File: src/rtl/backscatter_tx_scheduler.sv
// backscatter_tx_scheduler
// Sequences one backscatter tag transmission. Once armed with a payload length,
// the block waits for a fresh excitation-packet detect and lets the 802.11b
// preamble/header window pass. It then pulls payload bits from the bit buffer
// and holds each bit on the modulator for a fixed bit period. A guard holdoff
// follows before the block returns to idle.
//
// Ports:
//   clock          system clock
//   reset          asynchronous, active-high reset
//   arm            one-cycle start request; latches tx_len (ignored unless idle)
//   tx_len         payload length in bits; zero means the arm is ignored
//   abort          forces an immediate return to idle on the next edge
//   packet_detect  raw asynchronous excitation-packet detector output
//   data_valid     bit buffer holds a bit
//   data_bit       payload bit (1 = flip codeword)
//   data_ready     combinational; high in the cycle a bit is consumed
//   mod_enable     modulator trigger
//   mod_flip       codeword-flip control for the current bit
//   busy           high whenever not idle
//   done           one-cycle pulse on the first idle cycle after a holdoff
//   underrun       sticky buffer-underrun flag, cleared by the next accepted arm

module backscatter_tx_scheduler #(
  parameter int unsigned DELAY_CYCLES   = 1920,
  parameter int unsigned BIT_CYCLES     = 40,
  parameter int unsigned HOLDOFF_CYCLES = 100
) (
  input  logic       clock,
  input  logic       reset,
  input  logic       arm,
  input  logic [7:0] tx_len,
  input  logic       abort,
  input  logic       packet_detect,
  input  logic       data_valid,
  input  logic       data_bit,
  output logic       data_ready,
  output logic       mod_enable,
  output logic       mod_flip,
  output logic       busy,
  output logic       done,
  output logic       underrun
);

  localparam int unsigned LEN_W = 8;
  localparam int unsigned DLY_W = 16;
  localparam int unsigned BIT_W = 8;
  localparam int unsigned HLD_W = 16;

  typedef enum logic [2:0] {
    IDLE    = 3'd0,
    ARMED   = 3'd1,
    DELAY   = 3'd2,
    SEND    = 3'd3,
    HOLDOFF = 3'd4
  } state_t;

  state_t             state;
  state_t             state_d;
  logic [DLY_W-1:0]   delay_cnt;
  logic [DLY_W-1:0]   delay_cnt_d;
  logic [BIT_W-1:0]   bit_cnt;
  logic [BIT_W-1:0]   bit_cnt_d;
  logic [HLD_W-1:0]   hold_cnt;
  logic [HLD_W-1:0]   hold_cnt_d;
  logic [LEN_W-1:0]   remaining;
  logic [LEN_W-1:0]   remaining_d;
  logic               mod_enable_d;
  logic               mod_flip_d;
  logic               busy_d;
  logic               done_d;
  logic               underrun_d;

  logic               sync_meta;
  logic               sync_out;
  logic               sync_prev;
  logic               detect_event;
  logic               at_boundary;

  // Two-flop synchronizer plus previous-value flop for rising-edge detection
  always_ff @(posedge clock or posedge reset) begin
    if (reset) begin
      sync_meta <= 1'b0;
      sync_out  <= 1'b0;
      sync_prev <= 1'b0;
    end else begin
      sync_meta <= packet_detect;
      sync_out  <= sync_meta;
      sync_prev <= sync_out;
    end
  end

  assign detect_event = sync_out & ~sync_prev;

  // Bit boundary: last DELAY cycle, or last cycle of a bit while bits remain
  assign at_boundary = ((state == DELAY) && (delay_cnt == DLY_W'(1))) ||
                       ((state == SEND) && (bit_cnt == BIT_W'(1)) &&
                        (remaining != LEN_W'(0)));

  assign data_ready = at_boundary & data_valid;

  // Next-state and next-output logic
  always_comb begin
    state_d      = state;
    delay_cnt_d  = delay_cnt;
    bit_cnt_d    = bit_cnt;
    hold_cnt_d   = hold_cnt;
    remaining_d  = remaining;
    mod_enable_d = mod_enable;
    mod_flip_d   = mod_flip;
    done_d       = 1'b0;
    underrun_d   = underrun;

    if (abort) begin
      state_d      = IDLE;
      mod_enable_d = 1'b0;
      mod_flip_d   = 1'b0;
    end else begin
      unique case (state)
        IDLE: begin
          if (arm && (tx_len != LEN_W'(0))) begin
            state_d     = ARMED;
            remaining_d = tx_len;
            underrun_d  = 1'b0;
          end
        end

        ARMED: begin
          if (detect_event) begin
            state_d     = DELAY;
            delay_cnt_d = DLY_W'(DELAY_CYCLES);
          end
        end

        DELAY, SEND: begin
          if (at_boundary) begin
            if (data_valid) begin
              state_d      = SEND;
              mod_enable_d = 1'b1;
              mod_flip_d   = data_bit;
              remaining_d  = remaining - LEN_W'(1);
              bit_cnt_d    = BIT_W'(BIT_CYCLES);
            end else begin
              // Buffer ran dry: stop modulating and go to the guard period
              state_d      = HOLDOFF;
              mod_enable_d = 1'b0;
              mod_flip_d   = 1'b0;
              underrun_d   = 1'b1;
              hold_cnt_d   = HLD_W'(HOLDOFF_CYCLES);
            end
          end else if ((state == SEND) && (bit_cnt == BIT_W'(1))) begin
            // Last bit period has ended
            state_d      = HOLDOFF;
            mod_enable_d = 1'b0;
            mod_flip_d   = 1'b0;
            hold_cnt_d   = HLD_W'(HOLDOFF_CYCLES);
          end else if (state == DELAY) begin
            delay_cnt_d = delay_cnt - DLY_W'(1);
          end else begin
            bit_cnt_d = bit_cnt - BIT_W'(1);
          end
        end

        HOLDOFF: begin
          if (hold_cnt == HLD_W'(1)) begin
            state_d = IDLE;
            done_d  = 1'b1;
          end else begin
            hold_cnt_d = hold_cnt - HLD_W'(1);
          end
        end

        default: begin
          state_d      = IDLE;
          mod_enable_d = 1'b0;
          mod_flip_d   = 1'b0;
        end
      endcase
    end

    busy_d = (state_d != IDLE);
  end

  // State and output registers
  always_ff @(posedge clock or posedge reset) begin
    if (reset) begin
      state      <= IDLE;
      delay_cnt  <= '0;
      bit_cnt    <= '0;
      hold_cnt   <= '0;
      remaining  <= '0;
      mod_enable <= 1'b0;
      mod_flip   <= 1'b0;
      busy       <= 1'b0;
      done       <= 1'b0;
      underrun   <= 1'b0;
    end else begin
      state      <= state_d;
      delay_cnt  <= delay_cnt_d;
      bit_cnt    <= bit_cnt_d;
      hold_cnt   <= hold_cnt_d;
      remaining  <= remaining_d;
      mod_enable <= mod_enable_d;
      mod_flip   <= mod_flip_d;
      busy       <= busy_d;
      done       <= done_d;
      underrun   <= underrun_d;
    end
  end

endmodule

File: config.mk
export PLATFORM = ihp-sg13g2
export DESIGN_NAME = backscatter_tx_scheduler
export DESIGN_NICKNAME = d
export VERILOG_FILES = /design/src/rtl/backscatter_tx_scheduler.sv
export SDC_FILE = /design/constraint.sdc
export NUM_CORES = 1
export LEC_CHECK = 0
export BUFFER_PORTS_ARGS = -buffer_cell sg13g2_buf_1
export CORE_MARGIN = 20
export CORE_UTILIZATION = 45
export CTS_CLUSTER_DIAMETER = 30
export DETAILED_ROUTE_END_ITERATION = 6
export PLACE_DENSITY = 0.74
export SYNTH_ARGS = -nofsm -noshare
export SYNTH_HDL_FRONTEND = slang
export SYNTH_SLANG_ARGS = --single-unit
File: constraint.sdc
create_clock -name clock -period 2.8 [get_ports clock]
set_clock_uncertainty 0.05 [all_clocks]
set_input_delay 0.14 -clock clock [delete_from_list [all_inputs] [get_ports clock]]
set_output_delay 0.14 -clock clock [all_outputs]
set_load 0.03 [all_outputs]
After elaboration in Yosys (flattened, before gate mapping) --
Index checks and enable logic that the tools add are counted.
Storage, ports and cells: flip-flop bits (word level) 59, output and inout bits 6, input port bits 15, memory bits (writable) 0, word-level logic and storage cells 106, ROM bits 0, latch bits 0, memories kept 0
Cells by class: magnitude comparators 0, $mul 0, shift operators 0, bitwise logic cells 4, add/sub/neg operators 4, muxes and demuxes 42, eq/ne operators 23, reduce and logical (&&, ||, !) cells 20, divide/modulo/power cells 0
Operators with widths (number):
- $mux 16 | 8
- $pmux 16 s2 | 2
- $mux 8 | 7
- $eq 16x1->1 const B | 2
- $sub 16x1->16 const B | 2
- $ne 2x2->1 const B | 12
- $mux 3 | 7
- $reduce_and 5->1 | 4
- $pmux 8 s2 | 1
- $reduce_bool 8->1 | 2
- $sub 8x1->8 const B | 2
- $mux 1 | 13
- $pmux 3 s4 | 1
- $eq 8x1->1 const B | 1
- $eq 3x2->1 const B | 2
- $ne 3x3->1 const B | 2
- $pmux 1 s2 | 3
- $reduce_and 6->1 | 1
- $reduce_bool 2->1 | 3
- $logic_and 1x1->1 | 4
- $ne 4x4->1 const B | 1
- $eq 3x1->1 const B | 1
- $eq 3x3->1 const B | 1
- $logic_not 3->1 | 1
- other kinds (8) | 10

Longest topological paths before layout --
Gate-level depths: netlist (run 1).
word-level depth 8, depth in mapped cells 8, mapped depth without buffers 6

Worst setup path after synthesis (run 1) --
OpenSTA, ideal clock, no wires.
kind flip-flop to flip-flop, from register delay_cnt[4], to register hold_cnt[6], data arrival time 1.269 ns, library setup time 0.138 ns, slack 1.343 ns, buffers on the path 2, stages on the path, launching flop included 8, required time 2.612 ns, cells stage by stage dfrbpq_1 -> or4_1 -> nor4_2 -> a221oi_1 -> or4_1 -> buf_4 -> buf_8 -> a221oi_1
Between the ends: longest elaborated chain between the ends 5, elaborated cells between the ends (all ways) 8, those cells by class 3 x eq/ne; 2 x mux; 3 x reduce/logical
Ends and longest elaborated chain:
- start: declaration | RTL line 60 | logic [DLY_W-1:0] delay_cnt;
- start signal: assignment | RTL line 199 | delay_cnt <= delay_cnt_d;
- $eq 16x1->1 * | RTL line 96 | assign at_boundary = ((state == DELAY) && (delay_cnt == DLY_W'(1))) ||
- $logic_and 1x1->1 * | RTL line 96
- $logic_or 1x1->1 * | RTL line 96
- $ne 3x3->1 (no line) or $mux 16 (tied branches)
- $reduce_and 5->1 (no line) or $pmux 16 s2 (tied branches)
- end signal: assignment | RTL line 201 | hold_cnt <= hold_cnt_d;
- end: declaration | RTL line 64 | logic [HLD_W-1:0] hold_cnt;
Every way passes the cells marked *; elsewhere a longest branch is shown, timed or not. A chain may end at the register's enable or synchronous reset.

Worst setup path after layout (run 1) --
from register bit_cnt[5], to output port data_ready
Between the ends: longest elaborated chain between the ends 5
Ends and longest elaborated chain:
- start: declaration | RTL line 62 | logic [BIT_W-1:0] bit_cnt;
- start signal: assignment | RTL line 200 | bit_cnt <= bit_cnt_d;
- $eq 8x1->1 | RTL line 97 | ((state == SEND) && (bit_cnt == BIT_W'(1)) &&
- $logic_and 1x1->1 (2 in a row) | RTL line 97
- $logic_or 1x1->1 | RTL line 96
- $and 1x1->1 | RTL line 100 | assign data_ready = at_boundary & data_valid;
- end: declaration | RTL line 37 | output logic data_ready,
No other way between the ends.

==> impl_metrics.py, run 1 <==
metrics = {
    "critical_path": {
        "path_class": "flip-flop to output port",
        "crit_fanout": 7,
        "crit_arrival_ps": 1770,
        "critPathLaunchType": "flip-flop",
        "cp-end-kind": "output port",
        "cp_data_required_time_ps": 2610,
    },
    "synth": {
        "synth_fp_nets": 392,
        "yosys_warnings": 1,
        "synth_cells": 377,
        "ys_seq_area_frac": 0.4988,
        "synth_cell_types": 30,
        "synth-xor-area-share": 0.002505,
        "synth-simple-area-share": 0.2355,
        "synthMuxAreaShare": 0.006262,
        "synth_comb_area_leader": "simple AND/OR/NAND/NOR gates",
        "ys_ff_latch": 59,
        "synth-compound-area-share": 0.2066,
        "syn_area_um2": 5795,
        "avgSynthCellArea_um2": 15.37,
    },
    "layout": {
        "n_antenna_cell": 0,
        "layout.nets": 445,
        "stdcell_area_um2": 6470,
        "multi_input_area_um2": 2613,
        "area_growth_pct": 11.65,
        "drive_gt1_frac": 0.04850,
        "fillers": 703,
        "seq_area_um2": 2890,
        "stdcell_count": 433,
    },
    "clocking": {
        "clk_pin_slew_ps": 30,
        "clock-sinks": 59,
        "cts_buffer_depth": 2,
        "h-tree-depth": 4,
        "numCtsBuffers": 17,
        "cts.root.buffer_cell": "buf_4",
        "tritoncts": "done",
        "clock_latency_ps": 330,
    },
    "sta": {
        "setup_violations": 0,
        "fmax_mhz": 510.2,
        "final-hold-violation-count": 0,
        "fin_crit_ps": 1960,
        "fin_crit_sh": 0.7001,
        "relSlewSlack": 0.7985,
        "rsz0062_at_grt": "false",
        "finalSetupTns_ps": 0,
        "drv_fanout": 1,
        "setup_ws_ps": 839.8,
        "slew_violations": 0,
        "worstMarginPinSlew_ps": 505.2,
    },
    "power": {
        "fin_total_pwr_mw": 2.534,
        "powerDensity_nw_per_um2": 391.7,
        "p_leak_nw": 401.7,
        "irDropWorstVdd_uv": 4569,
        "clkPwrFrac": 0.266,
        "p_seq_frac": 0.586,
        "p_sw_mw": 0.5850,
        "p_int_mw": 1.949,
        "combPwrFrac": 0.148,
        "p_sw_frac": 0.2308,
    },
    "die": {
        "std_cell_rows": 29,
        "initial_core_util": 0.4667,
        "tap_cells": 0,
        "coreArea_um2": 12420,
        "chipWidth_um": 153.5,
        "dieArea_um2": 23560,
        "fp.dieH_um": 153.5,
        "ios": 21,
    },
    "global_route": {
        "grt.total_usage": 0.06236,
        "grt_max_degree": 17,
        "grt_pass1_vias": 2935,
        "grt_pass1_wl_um": 17190,
        "gr-total-overflow": 0,
        "antenna_found_initial": 0,
    },
    "job": {
        "drv_cap": 0,
    },
    "detailed_routing": {
        "wirelength_um": 10190,
        "avgViaCountPerCell": 6.822,
        "dr.pass1.iters": 4,
        "num_vias": 2954,
        "wl_per_cell_um": 23.53,
        "drt-initial-drc-count": 209,
        "drc": 0,
        "ant_nets": 0,
    },
    "placement": {
        "dpl_worst_slack_ps": 1138,
        "detailed_place_hpwl_um": 7827,
        "gp_congestion": 0.4913,
        "port_buffers": 20,
        "post_dp_cell_area_um2": 5986,
        "place_inst": 407,
    },
    "status": {
        "status": "finished with violations",
        "violations": "fanout limit",
    },
    "hold_path": {
        "hold_class": "primary input to flip-flop",
    },
}
## synthesized netlist by cell type
library cell	number	area, um2
a21o_1	9	114.3
a21oi_1	32	290.3
a21oi_2	1	14.52
a221oi_1	4	58.06
a22oi_1	12	130.2
and2_1	5	45.36
and3_1	2	25.40
buf_1	7	50.80
buf_2	2	18.14
buf_4	1	14.52
buf_8	1	23.59
dfrbpq_1	59	2890
inv_1	34	185.1
mux2_1	2	36.29
nand2_1	27	196.0
nand2b_1	9	81.65
nand3_1	8	72.58
nand3b_1	8	101.6
nand4_1	3	32.66
nor2_1	30	217.7
nor2_2	1	10.89
nor2b_1	5	45.36
nor3_1	15	136.1
nor4_1	17	185.1
nor4_2	2	43.55
o21ai_1	65	589.7
or2_1	8	72.58
or3_1	2	25.40
or4_1	5	72.58
xor2_1	1	14.52
## path summary, 6_finish.rpt
path                            start            to  slack (ps)  cells after the start
min in group asynchronous       reset      underrun         100                      2
max reg2reg                bit_cnt[5]      mod_flip         850                      7
min                         tx_len[1]  remaining[1]          20                      3
max                        bit_cnt[5]    data_ready         840                      5
max in group asynchronous       reset  hold_cnt[15]        1890                      5
min reg2reg                 sync_meta      sync_out         140                      0
## routing by layer
layer	share of wire	global-route usage	vias up	routed length (um)
Metal4	0.052	0.0003883	10	533
Metal3	0.45	0.09897	102	4609
Metal1	-	-	1494	-
Metal2	0.49	0.1571	1348	4982
Metal5	0.0060	0	-	61
## what timing repair did
item,CTS,global route
hold buffers,4,0
hold endpoints to repair,5,0
setup buffers,0,0
gates resized for setup,0,0
## through the flow
step                      utilization  hold WS, ps
final                          0.5210        24.27
after global routing           0.5210        22.68
after CTS                      0.5210        6.216
after detailed placement       0.4820        138.8
after global placement         0.4820        139.3
after floorplan                     -        122.2
## sequential cells by signal (all words and copies together) (netlist names)
signal,count
remaining,8
sync_prev,1
sync_meta,1
underrun,1
mod_enable,1
hold_cnt,16
done,1
state,3
delay_cnt,16
mod_flip,1
busy,1
bit_cnt,8
sync_out,1
## kinds of logic after synthesis
group           after synthesis
simple gates                147
compound gates              123
flops                        59
buf+inv                      45
mux                           2
xor+xnor                      1
## critical path: stages, from the launching register on
cell and delay (ps):
dfrbpq_1 210, or4_1 230, nor4_1 330, a22oi_1 310
nor2_2 170, buf_1 190
## cell type report
type / count / area share
clock buffer: 17 / 0.06057
clock inverter: 5 / 0.004206
inverter: 34 / 0.02860
multi-input combinational: 273 / 0.4038
sequential: 59 / 0.4467
timing repair buffer: 45 / 0.05609
## cell usage in the layout, fill, tap and decap left out, types with 3 or more instances in the layout
cell / synthesis / routed
o21ai_1: 65 / 65
dfrbpq_1: 59 / 59
buf_1: 7 / 41
inv_1: 34 / 39
a21oi_1: 32 / 32
nor2_1: 30 / 30
nand2_1: 27 / 27
nor4_1: 17 / 17
buf_8: 1 / 16
nor3_1: 15 / 15
a22oi_1: 12 / 12
nand2b_1: 9 / 9
a21o_1: 9 / 9
or2_1: 8 / 8
nand3b_1: 8 / 8
nand3_1: 8 / 8
and2_1: 5 / 5
or4_1: 5 / 5
nor2b_1: 5 / 5
a221oi_1: 4 / 4
dlygate4sd3_1: 0 / 4
nand4_1: 3 / 3
## power by group through the flow
stage / combinational [mW] / sequential, mW / clock [mW]
after detailed placement: 0.366 / 1.49 / 0
final: 0.376 / 1.49 / 0.674
after global routing: 0.421 / 1.50 / 0.725
after global placement: 0.350 / 1.49 / 0
after CTS: 0.372 / 1.48 / 0.690
after floorplan: 0.291 / 1.46 / 0
Power figures use the tool's default switching activity.
==> run 2, diff against run 1 <==
--- a/config.mk
+++ b/config.mk
@@ -10,7 +10,7 @@
 export CORE_UTILIZATION = 45
 export CTS_CLUSTER_DIAMETER = 30
 export DETAILED_ROUTE_END_ITERATION = 6
-export PLACE_DENSITY = 0.74
+export PLACE_DENSITY = 0.76
 export SYNTH_ARGS = -nofsm -noshare
 export SYNTH_HDL_FRONTEND = slang
 export SYNTH_SLANG_ARGS = --single-unit
==> constraint.sdc (replaced) <==
create_clock -name clock -period 1.6 [get_ports clock]
set_clock_uncertainty 0.05 [all_clocks]
set_input_delay 0.08 -clock clock [delete_from_list [all_inputs] [get_ports clock]]
set_output_delay 0.08 -clock clock [all_outputs]
set_load 0.03 [all_outputs]
==> run 2 against run 1 <==
The flow still finishes with violations (fanout limit). Utilization rose by 3.6 points. Hold slack improved by 7.0 ps. Sequential share of layout area fell by 2.8 points. First-iteration DRC count fell by 1.4%. Routed wire length rose by 9.0%. Register-to-register slack got worse by 770 ps. Worst setup slack got worse by 770 ps. Cell count rose by 9.7%. Final area rose by 6.8%. Via count rose by 4.7%. Sequential cell count did not move. Non-clock buffer count rose by 42.
==> impl_metrics.py, run 2 (synthesized netlist as in run 1, its figures left out) <==
metrics = {
    "detailed_routing": {
        "wirelength_um": 11110,
        "num_vias": 3092,
        "wl_per_cell_um": 23.38,
        "drt-initial-drc-count": 206,
        "ant_nets": 0,
        "drc": 0,
        "avgViaCountPerCell": 6.509,
        "dr.pass1.iters": 4,
    },
    "hold_path": {
        "hold_depth": 4,
        "hold_end": "underrun",
        "hold_class": "primary input to flip-flop",
        "worstHoldStart": "data_valid",
    },
    "critical_path": {
        "r2r-start": "delay_cnt[6]",
        "cp_data_required_time_ps": 1470,
        "critical-path-max-stage-delay_ps": 240,
        "slowest_stage": "or4_1",
        "worstReg2RegEnd": "bit_cnt[3]",
        "crit_arrival_ps": 1400,
        "critPathLaunchType": "flip-flop",
        "r2r_slack_ps": 80,
        "worstPathCellList": "or4_1 -> nor4_2 -> buf_2 -> a22oi_1 -> nor2_2 -> buf_8",
        "path_class": "flip-flop to output port",
        "worstRegToRegCells": 8,
        "crit_fanout": 4,
        "cp-end-kind": "output port",
    },
    "power": {
        "clkPwrFrac": 0.260,
        "powerDensity_nw_per_um2": 654.3,
        "p_int_mw": 3.467,
        "fin_total_pwr_mw": 4.522,
        "p_leak_nw": 385.8,
        "irDropWorstVdd_uv": 9077,
        "p_sw_frac": 0.2331,
        "p_seq_frac": 0.570,
        "combPwrFrac": 0.170,
        "p_sw_mw": 1.054,
    },
    "sta": {
        "fin_crit_sh": 0.9543,
        "rsz0062_at_grt": "true",
        "fin_crit_ps": 1527,
        "slew_violations": 0,
        "fmax_mhz": 654.9,
        "setup_violations": 0,
        "worstMarginPinSlew_ps": 431.3,
        "relSlewSlack": 0.8280,
        "drv_fanout": 1,
        "final-hold-violation-count": 0,
        "finalSetupTns_ps": 0,
    },
    "status": {
        "status": "finished with violations",
        "violations": "fanout limit",
    },
    "placement": {
        "gp_congestion": 0.4996,
        "place_inst": 435,
        "detailed_place_hpwl_um": 8121,
        "post_dp_cell_area_um2": 6211,
        "port_buffers": 20,
    },
    "clocking": {
        "numCtsBuffers": 17,
        "clk_pin_slew_ps": 30,
        "h-tree-depth": 4,
        "cts.root.buffer_cell": "buf_4",
        "tritoncts": "done",
        "clock-sinks": 59,
        "cts_buffer_depth": 2,
        "clock_latency_ps": 320,
    },
    "global_route": {
        "grt_pass1_wl_um": 18340,
        "antenna_found_initial": 0,
        "gr-total-overflow": 0,
        "use_metal2": 0.1699,
        "top_usage_layer": "Metal2",
        "grtUsagemetal3": 0.1038,
        "grt_pass1_vias": 3139,
        "use_metal4": 0,
        "grt_max_degree": 17,
        "grt.total_usage": 0.06645,
    },
    "layout": {
        "multi_input_area_um2": 2629,
        "n_antenna_cell": 0,
        "layout_commonest_cell": "buf_1",
        "layout.nets": 487,
        "largestRegisters": "delay_cnt x16, hold_cnt x16",
        "stdcell_count": 475,
        "drive_gt1_frac": 0.07368,
        "fillers": 675,
        "seq_area_um2": 2894,
        "area_growth_pct": 19.25,
        "layout_common_cells": "buf_1 (66), o21ai_1 (65), dfrbpq_1 (57)",
        "stdcell_area_um2": 6911,
    },
    "die": {
        "fp.dieH_um": 153.5,
        "std_cell_rows": 29,
        "initial_core_util": 0.4667,
        "ios": 21,
        "coreArea_um2": 12420,
        "chipWidth_um": 153.5,
        "dieArea_um2": 23560,
        "tap_cells": 0,
    },
    "job": {
        "drv_cap": 0,
    },
}
## run 2: worst max-delay path by stage
| stage | startpoint | end | depth (start not counted) |
|---|---|---|---|
| global placement | delay_cnt[4] | hold_cnt[9] | 7 |
| floorplan | delay_cnt[4] | hold_cnt[6] | 7 |
| global route | delay_cnt[6] | data_ready | 6 |
| detailed placement | delay_cnt[4] | hold_cnt[10] | 7 |
| finish | delay_cnt[6] | data_ready | 6 |
| CTS | delay_cnt[4] | hold_cnt[10] | 8 |
## run 2: per-layer routing
layer   vias up  share of wire  wire [um]
Metal5        -              0          0
Metal2     1403           0.52       5724
Metal3      110           0.44       4879
Metal4        0          0.045        504
Metal1     1579              -          -
## run 2: cell type report
type                            instances  area share
Sequential cell                        59      0.4187
Timing Repair Buffer                   87      0.1134
Multi-Input combinational cell        273      0.3804
Clock buffer                           17     0.05671
Clock inverter                          5    0.003938
Inverter                               34     0.02678
## run 2: power by group through the flow
stage / logic [mW] / clock network, mW / registers [mW]
after detailed placement: 0.718 / 0 / 2.60
final: 0.771 / 1.17 / 2.58
after CTS: 0.753 / 1.20 / 2.58
after global placement: 0.693 / 0 / 2.58
after global routing: 0.867 / 1.25 / 2.61
after floorplan: 0.509 / 0 / 2.56
## run 2: critical path, delay by kind of cell (launching register included)
| kind | cells | cell delay, ps |
|---|---|---|
| DFF | 1 | 170 |
| AOI/OAI and AO/OA | 1 | 100 |
| and+or+nand+nor | 3 | 570 |
| buffers and inverters | 2 | 230 |
## run 2: timing repair
| item | CTS | global route |
|---|---|---|
| setup endpoints to repair | 1 | 18 |
| hold buffers | 11 | 0 |
| setup buffers | 2 | 5 |
| resized for setup | 2 | 10 |
| endpoints found under the hold margin | 12 | 0 |
| pin swaps | 2 | 9 |
## run 2: through the flow
| step | hold WS [ps] | utilization | setup slack [ps] |
|---|---|---|---|
| after floorplan | 62.23 | - | 142.6 |
| after global placement | 117.4 | 0.5001 | 63.58 |
| after detailed placement | 120.2 | 0.5001 | 31.33 |
| after CTS | 9.948 | 0.5507 | 9.379 |
| after global routing | 25.38 | 0.5565 | -4.732 |
| final | 31.29 | 0.5565 | 73.10 |
==> run 3, diff against run 2 <==
--- a/config.mk
+++ b/config.mk
@@ -10,7 +10,8 @@
 export CORE_UTILIZATION = 45
 export CTS_CLUSTER_DIAMETER = 30
 export DETAILED_ROUTE_END_ITERATION = 6
-export PLACE_DENSITY = 0.76
+export PLACE_DENSITY = 0.66
+export SLEW_MARGIN = 15
 export SYNTH_ARGS = -nofsm -noshare
 export SYNTH_HDL_FRONTEND = slang
 export SYNTH_SLANG_ARGS = --single-unit
==> run 3 against run 2 <==
The flow still finishes with violations (fanout limit). Critical path depth up 4. Critical path type is now flip-flop to flip-flop. Global-route usage down 0.42 points. Cell count unchanged. Final area unchanged.
==> impl_metrics.py, run 3 (synthesized netlist as in run 1, its figures left out) <==
metrics = {
    "clocking": {
        "h-tree-depth": 4,
        "tritoncts": "done",
        "cts_buffer_depth": 2,
        "clk_pin_slew_ps": 30,
        "clock-sinks": 59,
        "clock_latency_ps": 330,
        "cts.root.buffer_cell": "buf_4",
        "numCtsBuffers": 17,
    },
    "power": {
        "combPwrFrac": 0.167,
        "p_int_mw": 3.463,
        "p_leak_nw": 384.0,
        "irDropWorstVdd_uv": 6172,
        "p_sw_frac": 0.2331,
        "clkPwrFrac": 0.264,
        "fin_total_pwr_mw": 4.515,
        "p_sw_mw": 1.052,
        "p_seq_frac": 0.570,
        "powerDensity_nw_per_um2": 653.3,
    },
    "layout": {
        "stdcell_area_um2": 6911,
        "drive_gt1_frac": 0.07789,
        "layout_common_cells": "o21ai_1 (65), buf_1 (64), dfrbpq_1 (58)",
        "n_antenna_cell": 0,
        "final_util": 0.5565,
        "layout_commonest_cell": "o21ai_1",
        "largestRegisters": "delay_cnt x16, hold_cnt x16",
        "area_growth_pct": 19.25,
        "layout.nets": 487,
    },
    "critical_path": {
        "cp_data_required_time_ps": 1760,
        "path_class": "flip-flop to flip-flop",
        "worstReg2RegEnd": "bit_cnt[2]",
        "crit_fanout": 5,
        "r2r-start": "delay_cnt[6]",
        "r2r_slack_ps": 90,
        "critPathLaunch": "delay_cnt[6]",
        "crit_arrival_ps": 1670,
        "crit_end": "bit_cnt[2]",
        "worstRegToRegCells": 10,
        "cp-end-kind": "flip-flop",
        "critPathLaunchType": "flip-flop",
    },
    "die": {
        "ios": 21,
        "chipWidth_um": 153.5,
        "std_cell_rows": 29,
        "coreArea_um2": 12420,
        "fp.dieH_um": 153.5,
        "dieArea_um2": 23560,
        "tap_cells": 0,
        "initial_core_util": 0.4667,
    },
    "global_route": {
        "grt_pass1_vias": 2980,
        "grt_max_degree": 17,
        "antenna_found_initial": 0,
        "grt_pass1_wl_um": 17060,
        "gr-total-overflow": 0,
        "grt.total_usage": 0.06228,
    },
    "placement": {
        "detailed_place_hpwl_um": 7885,
        "post_dp_cell_area_um2": 6202,
        "gp_congestion": 0.4906,
        "port_buffers": 20,
    },
    "sta": {
        "fmax_mhz": 662.1,
        "relSlewSlack": 0.8332,
        "fin_hold_ws_ps": 11.50,
        "drv_fanout": 1,
        "setup_violations": 0,
        "slew_violations": 0,
        "worstMarginPinSlew_ps": 418.3,
        "fin_crit_sh": 0.9439,
        "final-hold-violation-count": 0,
        "fin_crit_ps": 1510,
    },
    "job": {
        "drv_cap": 0,
    },
    "status": {
        "status": "finished with violations",
        "violations": "fanout limit",
    },
    "detailed_routing": {
        "wl_metal4_um": 296,
        "dr.pass1.iters": 4,
        "avgViaCountPerCell": 6.364,
        "ant_nets": 0,
        "wirelength_um": 10560,
        "drt-initial-drc-count": 116,
        "highest_layer": "Metal4",
        "num_vias": 3023,
        "drt-metal2-wl_um": 5225,
        "wl_metal3_um": 5041,
        "wl_per_cell_um": 22.24,
        "drc": 0,
    },
    "hold_path": {
        "hold_class": "primary input to asynchronous set/reset pin",
    },
}
## run 3: worst min-delay path by stage
stage | from | end | slack, ps | depth (start not counted)
2_1_floorplan | packet_detect | sync_meta | 60 | 0
3_3_place_gp | packet_detect | sync_meta | 120 | 1
3_5_place_dp | packet_detect | sync_meta | 120 | 1
4_1_cts | reset | underrun | 20 | 2
5_1_grt | reset | underrun | 20 | 2
6_report | reset | bit_cnt[7] | 10 | 2
## run 3: critical path, cell delays in order (launching register included)
cell and delay [ps]:
dfrbpq_1 190, or4_1 220, nor4_2 180, buf_2 120
a22oi_1 90, buf_1 110, buf_1 70, buf_1 110
nor2b_1 90, o21ai_1 80, nand2_1 60
## run 3: what timing repair did
item                                    in CTS  in global routing
endpoints found under the setup margin       1                 23
setup buffers                                2                  5
resized for setup                            2                 11
hold endpoints to repair                    11                  0
pin swaps                                    2                  6
hold buffers                                11                  0
## run 3: final cells by class
| type | count | area [um2] |
|---|---|---|
| Fill cell | 682 | 5507 |
| Sequential cell | 59 | 2892 |
| Multi-Input combinational cell | 273 | 2636 |
| Timing Repair Buffer | 87 | 778.4 |
| Clock buffer | 17 | 391.9 |
| Inverter | 34 | 185.1 |
| Clock inverter | 5 | 27.22 |
## run 3: power groups by stage
| stage | clock network (mW) | logic, mW | registers, mW |
|---|---|---|---|
| finish | 1.19 | 0.752 | 2.57 |
| global route | 1.28 | 0.837 | 2.61 |
| CTS | 1.22 | 0.737 | 2.57 |
| global placement | 0 | 0.696 | 2.58 |
| floorplan | 0 | 0.509 | 2.56 |
| detailed placement | 0 | 0.718 | 2.58 |
## run 3: layer usage
metal / global-route usage / vias to the layer above
Metal1: - / 1578
Metal2: 0.1433 / 1372
Metal3: 0.1095 / 73
Metal4: 0 / 0
Metal5: 0 / -
## run 3: metrics by stage
stage,setup TNS [ps],setup WS [ps],instances
2_1_floorplan,0,142.6,377
3_3_place_gp,0,73.65,435
3_5_place_dp,0,35.84,435
4_1_cts,0,22.53,470
5_1_grt,-10.33,-10.33,475
6_report,0,89.69,475
